### config.mk
export PLATFORM = asap7
export DESIGN_NAME = mavg_window_ctrl
export DESIGN_NICKNAME = d
export VERILOG_FILES = /design/src/rtl/mavg_pkg.sv /design/src/rtl/mavg_div_round.sv /design/src/rtl/mavg_window_ctrl.sv
export SDC_FILE = /design/constraint.sdc
export NUM_CORES = 1
export LEC_CHECK = 0
export ABC_AREA = 1
export ABC_CLOCK_PERIOD_IN_PS = 540
export BUFFER_PORTS_ARGS = -buffer_cell BUFx4_ASAP7_75t_R
export CORE_MARGIN = 3
export CORE_UTILIZATION = 40
export CORNER = TC
export CTS_BUF_LIST = BUFx8_ASAP7_75t_R
export DETAILED_ROUTE_END_ITERATION = 6
export PLACE_DENSITY = 0.69
export SETUP_SLACK_MARGIN = 2.0
export SYNTH_ARGS = -nofsm -noshare
export SYNTH_HDL_FRONTEND = slang
export SYNTH_SLANG_ARGS = --single-unit
### constraint.sdc
# times in ps, capacitances in fF
create_clock -name clk -period 540 [get_ports clk]
set_input_delay 108 -clock clk [delete_from_list [all_inputs] [get_ports clk]]
set_output_delay 108 -clock clk [all_outputs]
set_load 1 [all_outputs]
### src/rtl/mavg_pkg.sv
// Shared types and sizing helpers for the moving-average window controller.
package mavg_pkg;

  typedef enum logic {
    FILL,
    RUN
  } state_t;

  // Default window length; the top derives WIN_LOG2 from it unless overridden.
  localparam int unsigned N = 16;

  function automatic int unsigned sum_w(input int unsigned data_width,
                                        input int unsigned win_log2);
    return data_width + win_log2;
  endfunction

endpackage

### src/rtl/mavg_div_round.sv
// Window-sum to average divider; `MAVG_ROUND_EN selects round-half-up with saturation,
// otherwise the average is a plain truncating shift.
module mavg_div_round #(
  parameter int unsigned DATA_WIDTH = 8,
  parameter int unsigned WIN_LOG2   = 4,
  parameter int unsigned SUM_W      = 12
) (
  input  logic [SUM_W-1:0]      sum,
  output logic [DATA_WIDTH-1:0] avg
);

`ifdef MAVG_ROUND_EN
  localparam logic [SUM_W:0] HALF = (SUM_W+1)'(1) << (WIN_LOG2 - 1);
  localparam logic [SUM_W:0] MAX  = (SUM_W+1)'((1 << DATA_WIDTH) - 1);

  logic [SUM_W:0] rnd;
  logic [SUM_W:0] quo;

  // One extra bit so the rounding addend can never wrap.
  assign rnd = {1'b0, sum} + HALF;
  assign quo = rnd >> WIN_LOG2;
  assign avg = (quo > MAX) ? '1 : quo[DATA_WIDTH-1:0];
`else
  assign avg = DATA_WIDTH'(sum >> WIN_LOG2);
`endif

endmodule

### src/rtl/mavg_window_ctrl.sv
// Boxcar moving-average controller wrapped around an external FWFT FIFO delay line.
// Build option: `MAVG_ROUND_EN (rounded, saturating average; default truncates).
module mavg_window_ctrl
  import mavg_pkg::*;
#(
  parameter int unsigned DATA_WIDTH = 8,
  parameter int unsigned WIN_LOG2   = $clog2(N),
  parameter int unsigned FIFO_AW    = 5
) (
  input  logic                  clk,
  input  logic                  rst_n,
  input  logic                  clr,
  input  logic [DATA_WIDTH-1:0] in_data,
  input  logic                  in_valid,
  output logic                  in_ready,
  output logic [DATA_WIDTH-1:0] out_data,
  output logic                  out_valid,
  input  logic                  out_ready,
  output logic [DATA_WIDTH-1:0] fifo_din,
  output logic                  fifo_wr_en,
  input  logic                  fifo_full,
  input  logic [DATA_WIDTH-1:0] fifo_dout,
  output logic                  fifo_rd_en,
  input  logic                  fifo_empty,
  output logic                  fifo_rst,
  output logic                  err
);

  localparam int unsigned SUM_W = sum_w(DATA_WIDTH, WIN_LOG2);
  localparam int unsigned WIN_N = 1 << WIN_LOG2;
  localparam logic [WIN_LOG2-1:0] CNT_LAST = WIN_LOG2'(WIN_N - 1);

  if (WIN_LOG2 < 1) begin : g_bad_win
    $error("mavg_window_ctrl: WIN_LOG2 must be >= 1");
  end
  if (FIFO_AW < WIN_LOG2 + 1) begin : g_bad_fifo
    $error("mavg_window_ctrl: FIFO_AW must be >= WIN_LOG2+1");
  end

  state_t                state;
  state_t                state_nx;
  logic [WIN_LOG2-1:0]   cnt;
  logic [SUM_W-1:0]      sum;
  logic [SUM_W-1:0]      sum_nx;
  logic [DATA_WIDTH-1:0] oldest;
  logic [DATA_WIDTH-1:0] avg_nx;
  logic                  clr_q;
  logic                  acc;
  logic                  load_out;

  assign in_ready   = ~clr & ~clr_q & (~out_valid | out_ready) & ~fifo_full;
  assign acc        = in_valid & in_ready;
  assign fifo_din   = in_data;
  assign fifo_wr_en = acc;
  assign fifo_rd_en = acc & (state == RUN);
  assign fifo_rst   = ~rst_n | clr_q;

  // An empty FIFO in RUN is a fault; substituting zero keeps the datapath defined.
  assign oldest = fifo_empty ? '0 : fifo_dout;
  assign sum_nx = (state == RUN) ? sum + SUM_W'(in_data) - SUM_W'(oldest)
                                 : sum + SUM_W'(in_data);

  // The N-th fill sample produces the first average, same as every RUN accept.
  assign load_out = acc & ((state == RUN) | (cnt == CNT_LAST));

  mavg_div_round #(
    .DATA_WIDTH (DATA_WIDTH),
    .WIN_LOG2   (WIN_LOG2),
    .SUM_W      (SUM_W)
  ) u_div (
    .sum (sum_nx),
    .avg (avg_nx)
  );

  always_ff @(posedge clk or negedge rst_n) begin
    if (!rst_n) begin
      state <= FILL;
    end else begin
      state <= state_nx;
    end
  end

  always_comb begin
    state_nx = state;
    if (clr) begin
      state_nx = FILL;
    end else if (acc && state == FILL && cnt == CNT_LAST) begin
      state_nx = RUN;
    end
  end

  always_ff @(posedge clk or negedge rst_n) begin
    if (!rst_n) begin
      cnt       <= '0;
      sum       <= '0;
      out_valid <= 1'b0;
      out_data  <= '0;
      err       <= 1'b0;
      clr_q     <= 1'b0;
    end else begin
      clr_q <= clr;
      if (fifo_rd_en && fifo_empty) begin
        err <= 1'b1;
      end
      if (clr) begin
        cnt       <= '0;
        sum       <= '0;
        out_valid <= 1'b0;
      end else begin
        if (acc) begin
          sum <= sum_nx;
          if (state == FILL) begin
            cnt <= cnt + WIN_LOG2'(1);
          end
        end
        if (load_out) begin
          out_data  <= avg_nx;
          out_valid <= 1'b1;
        end else if (out_ready && out_valid) begin
          out_valid <= 1'b0;
        end
      end
    end
  end

endmodule
Yosys cells after proc, flatten, opt, wreduce, memory -nomap -nowiden
Cells that the tools add are included.
{"block": "classes", "eq_ne": 2, "n_addsub": 3, "n_mul": 0, "shifts": 0, "magnitude_cmp": 0, "n_bitwise": 15, "div_mod_pow": 0, "muxes": 12, "n_reduce_logical": 9}
{"op": "12-bit 2-to-1 mux", "count": 3}
{"op": "12-bit by 8-bit adder with 12-bit output", "count": 1}
{"op": "4-bit 2-to-1 mux", "count": 3}
{"op": "12-bit by 8-bit subtractor with 12-bit output", "count": 1}
{"op": "8-bit 2-to-1 mux", "count": 1}
{"op": "1-bit bitwise AND", "count": 6}
{"op": "1-bit inverter", "count": 6}
{"op": "1-bit 2-to-1 mux", "count": 5}
{"op": "4-bit by 1-bit adder with 4-bit output (second input constant)", "count": 1}
{"op": "4-bit == test (second input constant)", "count": 1}
{"op": "1-bit logical AND", "count": 4}
{"op": "2-bit AND reduction", "count": 2}
{"op": "2-bit nonzero test", "count": 2}
{"op": "1-bit OR", "count": 3}
{"op": "3-bit nonzero test", "count": 1}
{"op": "2-bit != test (second input constant)", "count": 1}
{"block": "word_totals", "register_bits": 28, "n_memories": 0, "latch_bits": 0, "word_cells": 48, "mem_bits_rw": 0, "out_inout_bits": 22, "input_bits": 23, "mem_bits_ro": 0}

Logic depth before layout (Yosys ltp)
Gate-level depths: netlist of the first run.
{"block": "logic_depth", "depth_word": 9, "mapped_depth": 19, "mapped_depth_nobuf": 18}

Cells and area by module
A second synthesis of the first run with hierarchy kept.
{"block": "unflattened", "cells_unflattened": 342, "area_unflattened_um2": 38.710}
{"module": "mavg_window_ctrl", "cells_per_inst": 334, "area_per_inst_um2": 38.127, "seq_area_each_um2": 10.614, "instances": 1}
{"module": "mavg_div_round", "cells_per_inst": 8, "area_per_inst_um2": 0.583, "seq_area_each_um2": 0.000, "instances": 1}

Worst setup path before layout of the first run
No wires, ideal clock.
{"block": "synth_path", "kind": "in2reg", "startpoint": "input port in_data[4]", "endpoint": "register sum[11]", "path_slack_ps": 27.1, "required_time_ps": 511.8, "setup_ps": 28.2, "arrival_time_ps": 484.7, "path_buffers": 0, "stages": 13, "cell_sequence": "XNOR2x2 -> NAND2x1 -> AOI21x1 -> OAI21x1 -> INVx1 -> OAI22x1 -> FAx1 -> XOR2x2 -> INVx1 -> AOI21x1 -> AOI211x1 -> XOR2x2 -> OAI21x1"}
{"block": "synth_between", "elab_chain_len": 5}
{"item": "from (decl)", "line_no": "mavg_window_ctrl.sv:13", "source": "input logic [DATA_WIDTH-1:0] in_data,"}
{"item": "12-bit by 8-bit adder with 12-bit output (*)", "line_no": "mavg_window_ctrl.sv:60, mavg_window_ctrl.sv:61"}
{"item": "12-bit by 8-bit subtractor with 12-bit output", "line_no": "mavg_window_ctrl.sv:60", "source": "assign sum_nx = (state == RUN) ? sum + SUM_W'(in_data) - SUM_W'(oldest)"}
{"item": "12-bit 2-to-1 mux (*)", "line_no": "mavg_window_ctrl.sv:60"}
{"item": "12-bit 2-to-1 mux (*)", "line_no": "mavg_window_ctrl.sv:110", "source": "if (acc) begin"}
{"item": "12-bit 2-to-1 mux (*)", "line_no": "mavg_window_ctrl.sv:105", "source": "if (clr) begin"}
{"item": "to (signal assigned)", "line_no": "mavg_window_ctrl.sv:111", "source": "sum <= sum_nx;"}
{"item": "to (decl)", "line_no": "mavg_window_ctrl.sv:43", "source": "logic [SUM_W-1:0] sum;"}
Mark *: on every way between the ends. The rest lies on a longest branch, timed or not. The select of a mux whose other input is x is not followed.
A chain may end at the register's enable or synchronous reset.

Worst setup path after layout of the first run
{"block": "layout_path", "startpoint": "register sum[3]", "endpoint": "register out_data[7]"}
{"block": "layout_between", "elab_chain_len": 3}
{"item": "12-bit by 8-bit adder with 12-bit output (*)", "line_no": "mavg_window_ctrl.sv:60, mavg_window_ctrl.sv:61"}
{"item": "12-bit by 8-bit subtractor with 12-bit output", "line_no": "mavg_window_ctrl.sv:60"}
{"item": "12-bit 2-to-1 mux (*)", "line_no": "mavg_window_ctrl.sv:60"}
{"item": "to (signal assigned)", "line_no": "mavg_window_ctrl.sv:117", "source": "out_data <= avg_nx;"}
{"item": "to (decl)", "line_no": "mavg_window_ctrl.sv:16", "source": "output logic [DATA_WIDTH-1:0] out_data,"}
Mark *: on every way between the ends. The rest lies on a longest branch, timed or not.

==> run_results.csv, run 1 <==
group,metric,value,unit
clock_network,cts_tree,"done",
yosys,synth_top_area_share,28.79,%
routing,drt_drc_violations_left,0,
clock_network,cts-htree-levels,1,
setup_path,r2r_cells,13,
layout,n_antenna_cell,0,
timing,clock.fmax,1.980,GHz
power_and_ir_drop,p_sw_share,37.36,%
power_and_ir_drop,leakage,34.33,nW
setup_path,worstPathMaxFanout,4,
timing,rsz0062_at_grt,"no",
floorplan,die_height,15.60,um
layout,final_nets,401,
yosys,synth_warnings,1,
setup_path,start_kind,"flip-flop",
floorplan,fp.dieArea,243.4,sq um
floorplan,rows,34,
clock_network,cts.sinks,28,
power_and_ir_drop,power,142.9,uW
global_route,grt_max_degree,30,
power_and_ir_drop,p_per_area,3235,nW/um^2
routing,drt-total-wl,766,um
routing,wl_per_cell,1.741,um
routing,vias,2615,
floorplan,core_area,87.74,sq um
clock_network,cts_hold_buffers,0,
clock_network,cts_root_buf,"BUFx8",
timing,hold_viol,0,
layout,final_common_cell,"INVx1",
placed_design,placed_cells,436,
run,drv_cap,0,
floorplan,die_w,15.60,um
setup_path,slowest_stage,"FAx1",
placed_design,place_area,43.48,sq um
timing,hold_ws,56.43,ps
power_and_ir_drop,peakVddDrop,1.320,mV
placed_design,port-buffer-count,44,
power_and_ir_drop,p_seq_share,28.5,%
floorplan,io_pins,45,
global_route,grt_use_total,3.850,%
clock_network,clk_latency,47,ps
setup_path,critPathKind,"reg2reg",
timing,finalSetupViolCount,0,
routing,drt_iter0_drc,45,
layout,layout-drive-gt1-share,26.88,%
yosys,ys_ff_latch,28,
power_and_ir_drop,cell_internal_pwr,89.49,uW
yosys,syn_avg_cell_area,0.1193,sq um
timing,slew_headroom,47.28,%
timing,min_period,505.0,ps
clock_network,clk_path_buf_depth,2,
outcome,status,"complete, no violations",
setup_path,setup.worst_path.end_class,"flip-flop",
clock_network,clk_pin_slew,19,ps
global_route,grt_pass1_wl,1235,um
routing,drtPass1Iterations,2,
layout,mostFrequentLayoutCells,"63 x INVx1, 44 x BUFx4, 36 x NAND2x1, 30 x AOI21x1",
yosys,syn_inst,309,
layout,syn_to_final_growth,19.81,%
timing,tightest_slew,168.7,ps
routing,detail-route-antenna-nets,0,
setup_path,cp_cell_sequence,"XNOR2x2 > NAND2x1 > AOI21x1 > OAI21x1 > INVx1 > OAI22x1 > FAx1 > XOR2x2 > INVx1 > AOI21x1 > AOI211x1 > XOR2x2 > AOI21x1",
setup_path,critical_path.max_stage_delay,87,ps
yosys,synthTopCellsByArea,"DFFASRHQNx1 29%, AOI21x1 9.5%, NAND2x1 8.5%",
global_route,overflow,0,
routing,vias_per_cell,5.943,
global_route,first_global_vias,2450,
layout,finalInstanceArea,44.18,sq um
setup_path,crit_required,567,ps
layout,fin_cells,440,
min_path,hold_path_class,"reg2reg",
clock_network,cts_setup_buffers,0,
clock_network,cts_resized,0,
placed_design,dp_hpwl,656.7,um
yosys,ys_seq_area_share,28.79,%
yosys,ys_async_sr_fraction,100.0,%
power_and_ir_drop,combinationalPowerShare,40.4,%
timing,slew_violations,0,
power_and_ir_drop,power_frac_clock,31.1,%
yosys,synthesis.area,36.87,sq um
yosys,yosysTopAreaCell,"DFFASRHQNx1",
floorplan,start_util,42.02,%
min_path,whs_path_depth,1,
power_and_ir_drop,netSwitchingPower,53.39,uW
yosys,yosysUniqueCellTypes,34,
placed_design,gp_congestion,0.5379,
setup_path,cpMostUsedCell,"AOI21x1",
clock_network,cts_buffers,3,
setup_path,arrival,532,ps
yosys,ys.flop_type,"DFFASRHQNx1",
timing,finClkSkew,2.164,ps
timing,finalCritPeriodShare,93.52,%
[final cells by class]
type / count / area [sq um]
Clock buffer: 4 / 0.6998
Fill cell: 498 / 43.57
Inverter: 69 / 3.149
Multi-Input combinational cell: 194 / 21.58
Sequential cell: 28 / 10.61
Tap cell: 68 / 1.983
Tie cell: 28 / 1.225
Timing Repair Buffer: 49 / 4.928
[stage by stage]
stage          worst slack, ps  setup TNS [ps]  util (%)
3_5_place_dp            -10.17          -25.39     49.55
6_report                 35.01               0     50.35
3_3_place_gp            -2.042          -2.701     49.55
5_1_grt                  20.41               0     50.35
2_1_floorplan            27.12               0         -
4_1_cts                  37.60               0     50.35
[cells by family after synthesis]
kind of cell	synth area share [%]
AO/OA/AOI/OAI	23.88
flip-flops	28.79
XOR/XNOR	9.174
other	0.1186
AND/OR/NAND/NOR	22.34
buffers and inverters	12.57
adder cells (fa/ha/maj)	3.124
[power by group through the flow]
| stage | registers [mW] | clock network (mW) | logic, mW |
|---|---|---|---|
| detailed placement | 0.0418 | 0 | 0.0579 |
| floorplan | 0.0417 | 0 | 0.0451 |
| CTS | 0.0408 | 0.0450 | 0.0582 |
| global placement | 0.0418 | 0 | 0.0576 |
| global route | 0.0408 | 0.0470 | 0.0613 |
| finish | 0.0407 | 0.0444 | 0.0578 |
[sequential cells by signal (all words and copies together), names as in the netlist]
register,flops
sum,12
out_data,8
cnt,4
clr_q,1
err,1
out_valid,1
state,1
[worst max-delay path: cells and delay by family (launching register included)]
family | cells | cell delay, ps
xor+xnor | 3 | 147
compound gates | 6 | 118
buf+inv | 2 | 25
fa+ha+maj | 1 | 87
simple gates | 1 | 23
flops | 1 | 81
[metal layers]
layer  wire length (um)  global-route usage, %  vias to the layer above
M4                   68                  1.389                       38
M2                  293                  8.361                     1427
M3                  346                  7.119                      117
M6                    0                      0                        0
M5                   57                  1.994                        0
M7                    0                      0                        -
M1                    -                      -                     1033
[synth_stat cells (7+ instances only)]
library cell / count
DFFASRHQNx1: 28
AO21x1: 10
AND2x2: 12
OAI21x1: 21
XOR2x2: 15
AND3x1: 7
AOI21x1: 30
BUFx2: 10
NAND2x1: 36
INVx1: 63
NOR2x1: 26
[path summary, 6_finish.rpt]
check                         from           to  slack, ps
setup / recovery            sum[3]  out_data[7]         35
hold / removal             sum[10]      sum[10]         56
setup reg to reg            sum[3]  out_data[7]         35
hold reg to reg            sum[10]      sum[10]         56
max in group asynchronous    rst_n  out_data[0]        445
min in group asynchronous    rst_n       sum[8]         66
(Power assumes the default switching activity.)
==> run 2, diff against run 1 <==
- PLACE_DENSITY: 0.69 -> 0.59
- REMOVE_ABC_BUFFERS: not set -> 1
- SYNTH_HIERARCHICAL: not set -> 1
- SYNTH_MINIMUM_KEEP_SIZE: not set -> 0
==> run_results.csv, run 2 <==
group,metric,value,unit
setup_path,setup.worst_path.end_class,"flip-flop",
placed_design,placed_cells,464,
global_route,grt_use_total,3.924,%
setup_path,worstPathMaxFanout,4,
routing,wl_m4,75,um
routing,wl_m3,371,um
placed_design,gp_congestion,0.5121,
power_and_ir_drop,power,144.1,uW
yosys,syn_inst,341,
power_and_ir_drop,p_seq_share,30.6,%
clock_network,cts-htree-levels,1,
setup_path,arrival,540,ps
yosys,synth_warnings,33,
layout,largest_reg_flops,12,
power_and_ir_drop,peakVddDrop,1.646,mV
routing,drt_iter0_drc,23,
timing,tightest_slew,148.9,ps
routing,vias,2739,
power_and_ir_drop,combinationalPowerShare,43.5,%
global_route,grt_max_degree,30,
timing,finalCritPeriodShare,92.41,%
yosys,synthesis.area,38.62,sq um
clock_network,cts_setup_buffers,0,
layout,fin_cells,467,
layout,largest-register,"sum",
timing,tns,0,ps
placed_design,port-buffer-count,44,
clock_network,clk_pin_slew,18,ps
clock_network,cts_buffers,3,
clock_network,cts_hold_buffers,0,
layout,syn_to_final_growth,17.63,%
clock_network,cts.sinks,28,
global_route,grt_pass1_wl,1291,um
timing,clock.fmax,2.004,GHz
layout,fin_util,49.19,%
power_and_ir_drop,netSwitchingPower,55.94,uW
min_path,hold_path_class,"reg2reg",
power_and_ir_drop,power_frac_clock,25.9,%
power_and_ir_drop,p_per_area,3171,nW/um^2
floorplan,core_area,92.36,sq um
routing,m2_length,319,um
layout,regArea,10.61,sq um
layout,layout-drive-gt1-share,23.68,%
timing,rsz0062_at_grt,"no",
global_route,overflow,0,
floorplan,die_w,15.83,um
layout,final_nets,426,
layout,mostFrequentLayoutCells,"74 x INVx1, 44 x BUFx4, 40 x NAND2x1, 35 x NOR2x1",
setup_path,start_kind,"input port",
placed_design,dp_hpwl,688,um
yosys,syn_avg_cell_area,0.1133,sq um
layout,final_common_cell,"INVx1",
power_and_ir_drop,cell_internal_pwr,88.11,uW
routing,drtPass1Iterations,4,
layout,multi_input_area,22.67,sq um
routing,drt_drc_violations_left,0,
clock_network,cts_root_buf,"BUFx8",
layout,fillers,538,
layout,largest_registers,"sum: 12 flops, out_data: 8 flops, cnt: 4 flops",
layout,finalInstanceArea,45.43,sq um
clock_network,clk_path_buf_depth,2,
floorplan,rows,35,
run,drv_cap,0,
timing,hold_viol,0,
clock_network,cts_resized,0,
floorplan,die_height,15.83,um
routing,drt-total-wl,799,um
placed_design,place_area,44.91,sq um
setup_path,crit_required,581,ps
timing,slew_headroom,53.47,%
floorplan,io_pins,45,
power_and_ir_drop,p_sw_share,38.82,%
layout,n_antenna_cell,0,
routing,wl_per_cell,1.711,um
routing,vias_per_cell,5.865,
floorplan,start_util,41.81,%
setup_path,critPathKind,"in2reg",
timing,slew_violations,0,
global_route,first_global_vias,2632,
timing,min_period,499.0,ps
outcome,status,"complete, no violations",
timing,finalSetupViolCount,0,
timing,finClkSkew,2.078,ps
routing,detail-route-antenna-nets,0,
power_and_ir_drop,leakage,35.20,nW
floorplan,fp.dieArea,250.5,sq um
clock_network,clk_latency,46,ps
clock_network,cts_tree,"done",
run 2: cell count changes in the layout (fill, tap and decap cells not counted), sizes merged, moves of 2 or more:
cell,previous run,this run
AO21,10,19
AOI21,30,25
INV,69,77
NAND2,36,40
NAND3,1,3
NOR2,29,37
OA21,3,5
OAI21,21,19
OR3,3,6
XNOR2,5,3
XOR2,16,13
run 2: path summary, 6_finish.rpt:
check / startpoint / to / slack, ps / cells past startpoint
worst max-delay path: in_data[4] / out_data[7] / 41 / 16
worst min-delay path: cnt[2] / cnt[2] / 62 / 1
worst max register to register: sum[1] / out_data[7] / 44 / 16
worst min register to register: cnt[2] / cnt[2] / 62 / 1
max in group asynchronous: rst_n / out_data[4] / 445 / 1
min in group asynchronous: rst_n / err / 67 / 1
run 2: area by class of cell:
cell class / count / share of cell area (%)
tie cells: 28 / 2.696
clock buffers: 3 / 1.155
repair buffers: 49 / 10.85
multi-input cells: 212 / 49.90
flip-flops and latches: 28 / 23.36
well taps: 70 / 4.493
inverters: 77 / 7.542
run 2: power groups by stage:
stage	logic (mW)	registers [mW]	clock network, mW
floorplan	0.0467	0.0451	0
global placement	0.0629	0.0453	0
detailed placement	0.0631	0.0453	0
CTS	0.0633	0.0442	0.0378
global route	0.0664	0.0442	0.0394
finish	0.0626	0.0441	0.0373
run 2: critical path, stage by stage:
cell and delay (ps):
BUFx4 25, XOR2x2 37, INVx1 13, NAND2x1 16, OAI21x1 18, NAND2x1 14, AO22x1 28, FAx1 78
XOR2x2 59, INVx1 22, OAI21x1 24, NOR2x1 17, OAI21x1 14, NOR3x1 20, OR2x2 26, AO21x1 20
run 2: per-layer routing:
layer	vias up	track usage (%)	part of all wire [%]
M1	1115	-	-
M2	1491	8.784	40
M3	113	7.540	46
M4	20	1.830	9.4
M5	0	0.8973	4.3
M6	0	0	0
M7	-	0	0
run 2: metrics by stage:
step | hold WS (ps) | setup slack (ps)
6_report | 62.44 | 41.01
5_1_grt | 64.88 | 15.32
4_1_cts | 63.40 | 40.60
3_5_place_dp | 62.96 | -9.047
3_3_place_gp | 63.07 | 0.1306
2_1_floorplan | 60.44 | 28.76
==> run 3, diff against run 2 <==
- PLACE_DENSITY: 0.59 -> 0.64
- REMOVE_ABC_BUFFERS: 1 -> not set
==> run_results.csv, run 3 (synthesis gave the netlist of run 2 again) <==
group,metric,value,unit
routing,drt_iter0_drc,64,
timing,slew_headroom,53.60,%
routing,drt-total-wl,789,um
clock_network,clk_latency,48,ps
floorplan,core_area,92.36,sq um
timing,worst_slack,25.57,ps
floorplan,die_height,15.83,um
timing,finalCritPeriodShare,95.26,%
timing,finClkSkew,3.454,ps
layout,layout-drive-gt1-share,23.29,%
clock_network,cts.sinks,28,
clock_network,clk_pin_slew,20,ps
min_path,whs_path_depth,1,
clock_network,cts_root_buf,"BUFx8",
global_route,overflow,0,
power_and_ir_drop,p_per_area,3203,nW/um^2
floorplan,io_pins,45,
setup_path,setup.worst_path.end_class,"flip-flop",
setup_path,rrSetupSlack,36,ps
setup_path,worstPathMaxFanout,5,
routing,wl_per_cell,1.697,um
placed_design,dp_hpwl,687.1,um
setup_path,rr_startpoint,"sum[4]",
timing,hold_viol,0,
placed_design,dp_slack,-25.79,ps
routing,vias,2694,
floorplan,fp.dieArea,250.5,sq um
power_and_ir_drop,netSwitchingPower,56.72,uW
global_route,grt_pass1_wl,1280,um
clock_network,cts_hold_buffers,0,
setup_path,r2r_cells,15,
layout,mostFrequentLayoutCells,"74 x INVx1, 44 x BUFx4, 40 x NAND2x1, 35 x NOR2x1",
timing,tightest_slew,148.5,ps
layout,largest-register,"sum",
timing,slew_violations,0,
clock_network,cts-htree-levels,1,
power_and_ir_drop,power,144.9,uW
run,drv_cap,0,
clock_network,cts_setup_buffers,0,
timing,clock.fmax,1.944,GHz
min_path,min_from,"cnt[2]",
routing,drtPass1Iterations,2,
power_and_ir_drop,power_frac_clock,27.0,%
min_path,hold_path_class,"reg2reg",
timing,rsz0062_at_grt,"no",
setup_path,start_kind,"input port",
power_and_ir_drop,p_sw_share,39.15,%
routing,drt_drc_violations_left,0,
setup_path,arrival,555,ps
power_and_ir_drop,combinationalPowerShare,42.6,%
timing,min_period,514.4,ps
layout,final_nets,423,
layout,largest_registers,"sum: 12 flops, out_data: 8 flops, cnt: 4 flops",
floorplan,rows,35,
power_and_ir_drop,cell_internal_pwr,88.14,uW
global_route,first_global_vias,2663,
placed_design,port-buffer-count,44,
clock_network,clk_path_buf_depth,2,
outcome,status,"complete, no violations",
layout,final_common_cell,"INVx1",
global_route,grt_max_degree,30,
layout,largest_reg_flops,12,
clock_network,cts_buffers,3,
timing,finalSetupViolCount,0,
clock_network,cts_resized,0,
floorplan,die_w,15.83,um
global_route,grt_use_total,3.886,%
routing,detail-route-antenna-nets,0,
routing,vias_per_cell,5.794,
power_and_ir_drop,p_seq_share,30.4,%
setup_path,r2r_end,"out_data[7]",
placed_design,gp_congestion,0.5059,
power_and_ir_drop,peakVddDrop,1.322,mV
layout,n_antenna_cell,0,
min_path,holdPathEnd,"cnt[2]",
floorplan,start_util,41.81,%
layout,fillers,521,
power_and_ir_drop,leakage,34.97,nW
layout,syn_to_final_growth,17.14,%
clock_network,cts_tree,"done",
setup_path,crit_required,581,ps
setup_path,critPathKind,"in2reg",
## run 3: worst max-delay path by stage
stage                     from          end  slack (ps)  cells after the start
global route        in_data[4]  out_data[7]           4                     16
CTS                 in_data[4]  out_data[7]          24                     16
global placement    in_data[4]  out_data[7]         -18                     16
floorplan           in_data[4]  out_data[7]          12                     16
detailed placement  in_data[4]  out_data[7]         -26                     16
finish              in_data[4]  out_data[7]          26                     16
## run 3: area by class of cell
class	count	area, sq um	share of cell area, %
repair buffers	46	4.666	10.31
inverters	77	3.426	7.573
flip-flops and latches	28	10.61	23.46
clock inverters	1	0.07290	0.1611
multi-input cells	212	22.67	50.11
well taps	70	2.041	4.512
clock buffers	3	0.5249	1.160
tie cells	28	1.225	2.707
## run 3: power groups by stage
stage	clock network [mW]	registers (mW)	logic, mW
after global routing	0.0417	0.0442	0.0656
after CTS	0.0402	0.0441	0.0623
after global placement	0	0.0453	0.0617
after detailed placement	0	0.0453	0.0621
after floorplan	0	0.0449	0.0504
final	0.0391	0.0441	0.0617
## run 3: worst max-delay path, cell delays in order
cell and delay [ps]:
BUFx4 24, XOR2x2 42, INVx1 21, NAND2x1 20, OAI21x1 19, NAND2x1 14
AO22x1 27, FAx1 76, XOR2x2 58, INVx1 22, OAI21x1 25, NOR2x1 17
OAI21x1 14, NOR3x1 19, OR2x2 26, AO21x1 20
## run 3: stage by stage
| step | cell area, sq um | util [%] | std cells | setup TNS, ps | hold slack (ps) |
|---|---|---|---|---|---|
| after floorplan | 39.80 | - | 368 | 0 | 60.93 |
| after global placement | 44.64 | 48.33 | 461 | -70.21 | 63.26 |
| after detailed placement | 44.64 | 48.33 | 461 | -132.0 | 63.59 |
| after CTS | 45.24 | 48.98 | 465 | 0 | 63.59 |
| after global routing | 45.24 | 48.98 | 465 | 0 | 66.72 |
| final | 45.24 | 48.98 | 465 | 0 | 62.81 |
## run 3: metal layers
layer  vias up  wire length [um]  share of wire (%)  GRT usage (%)
M1        1111                 -                  -              -
M2        1448               281                 36          7.813
M3         108               400                 51          8.268
M4          27                77                9.8          1.767
M5           0                29                3.7         0.8813
M6           0                 0                  0              0
M7           -                 0                  0              0
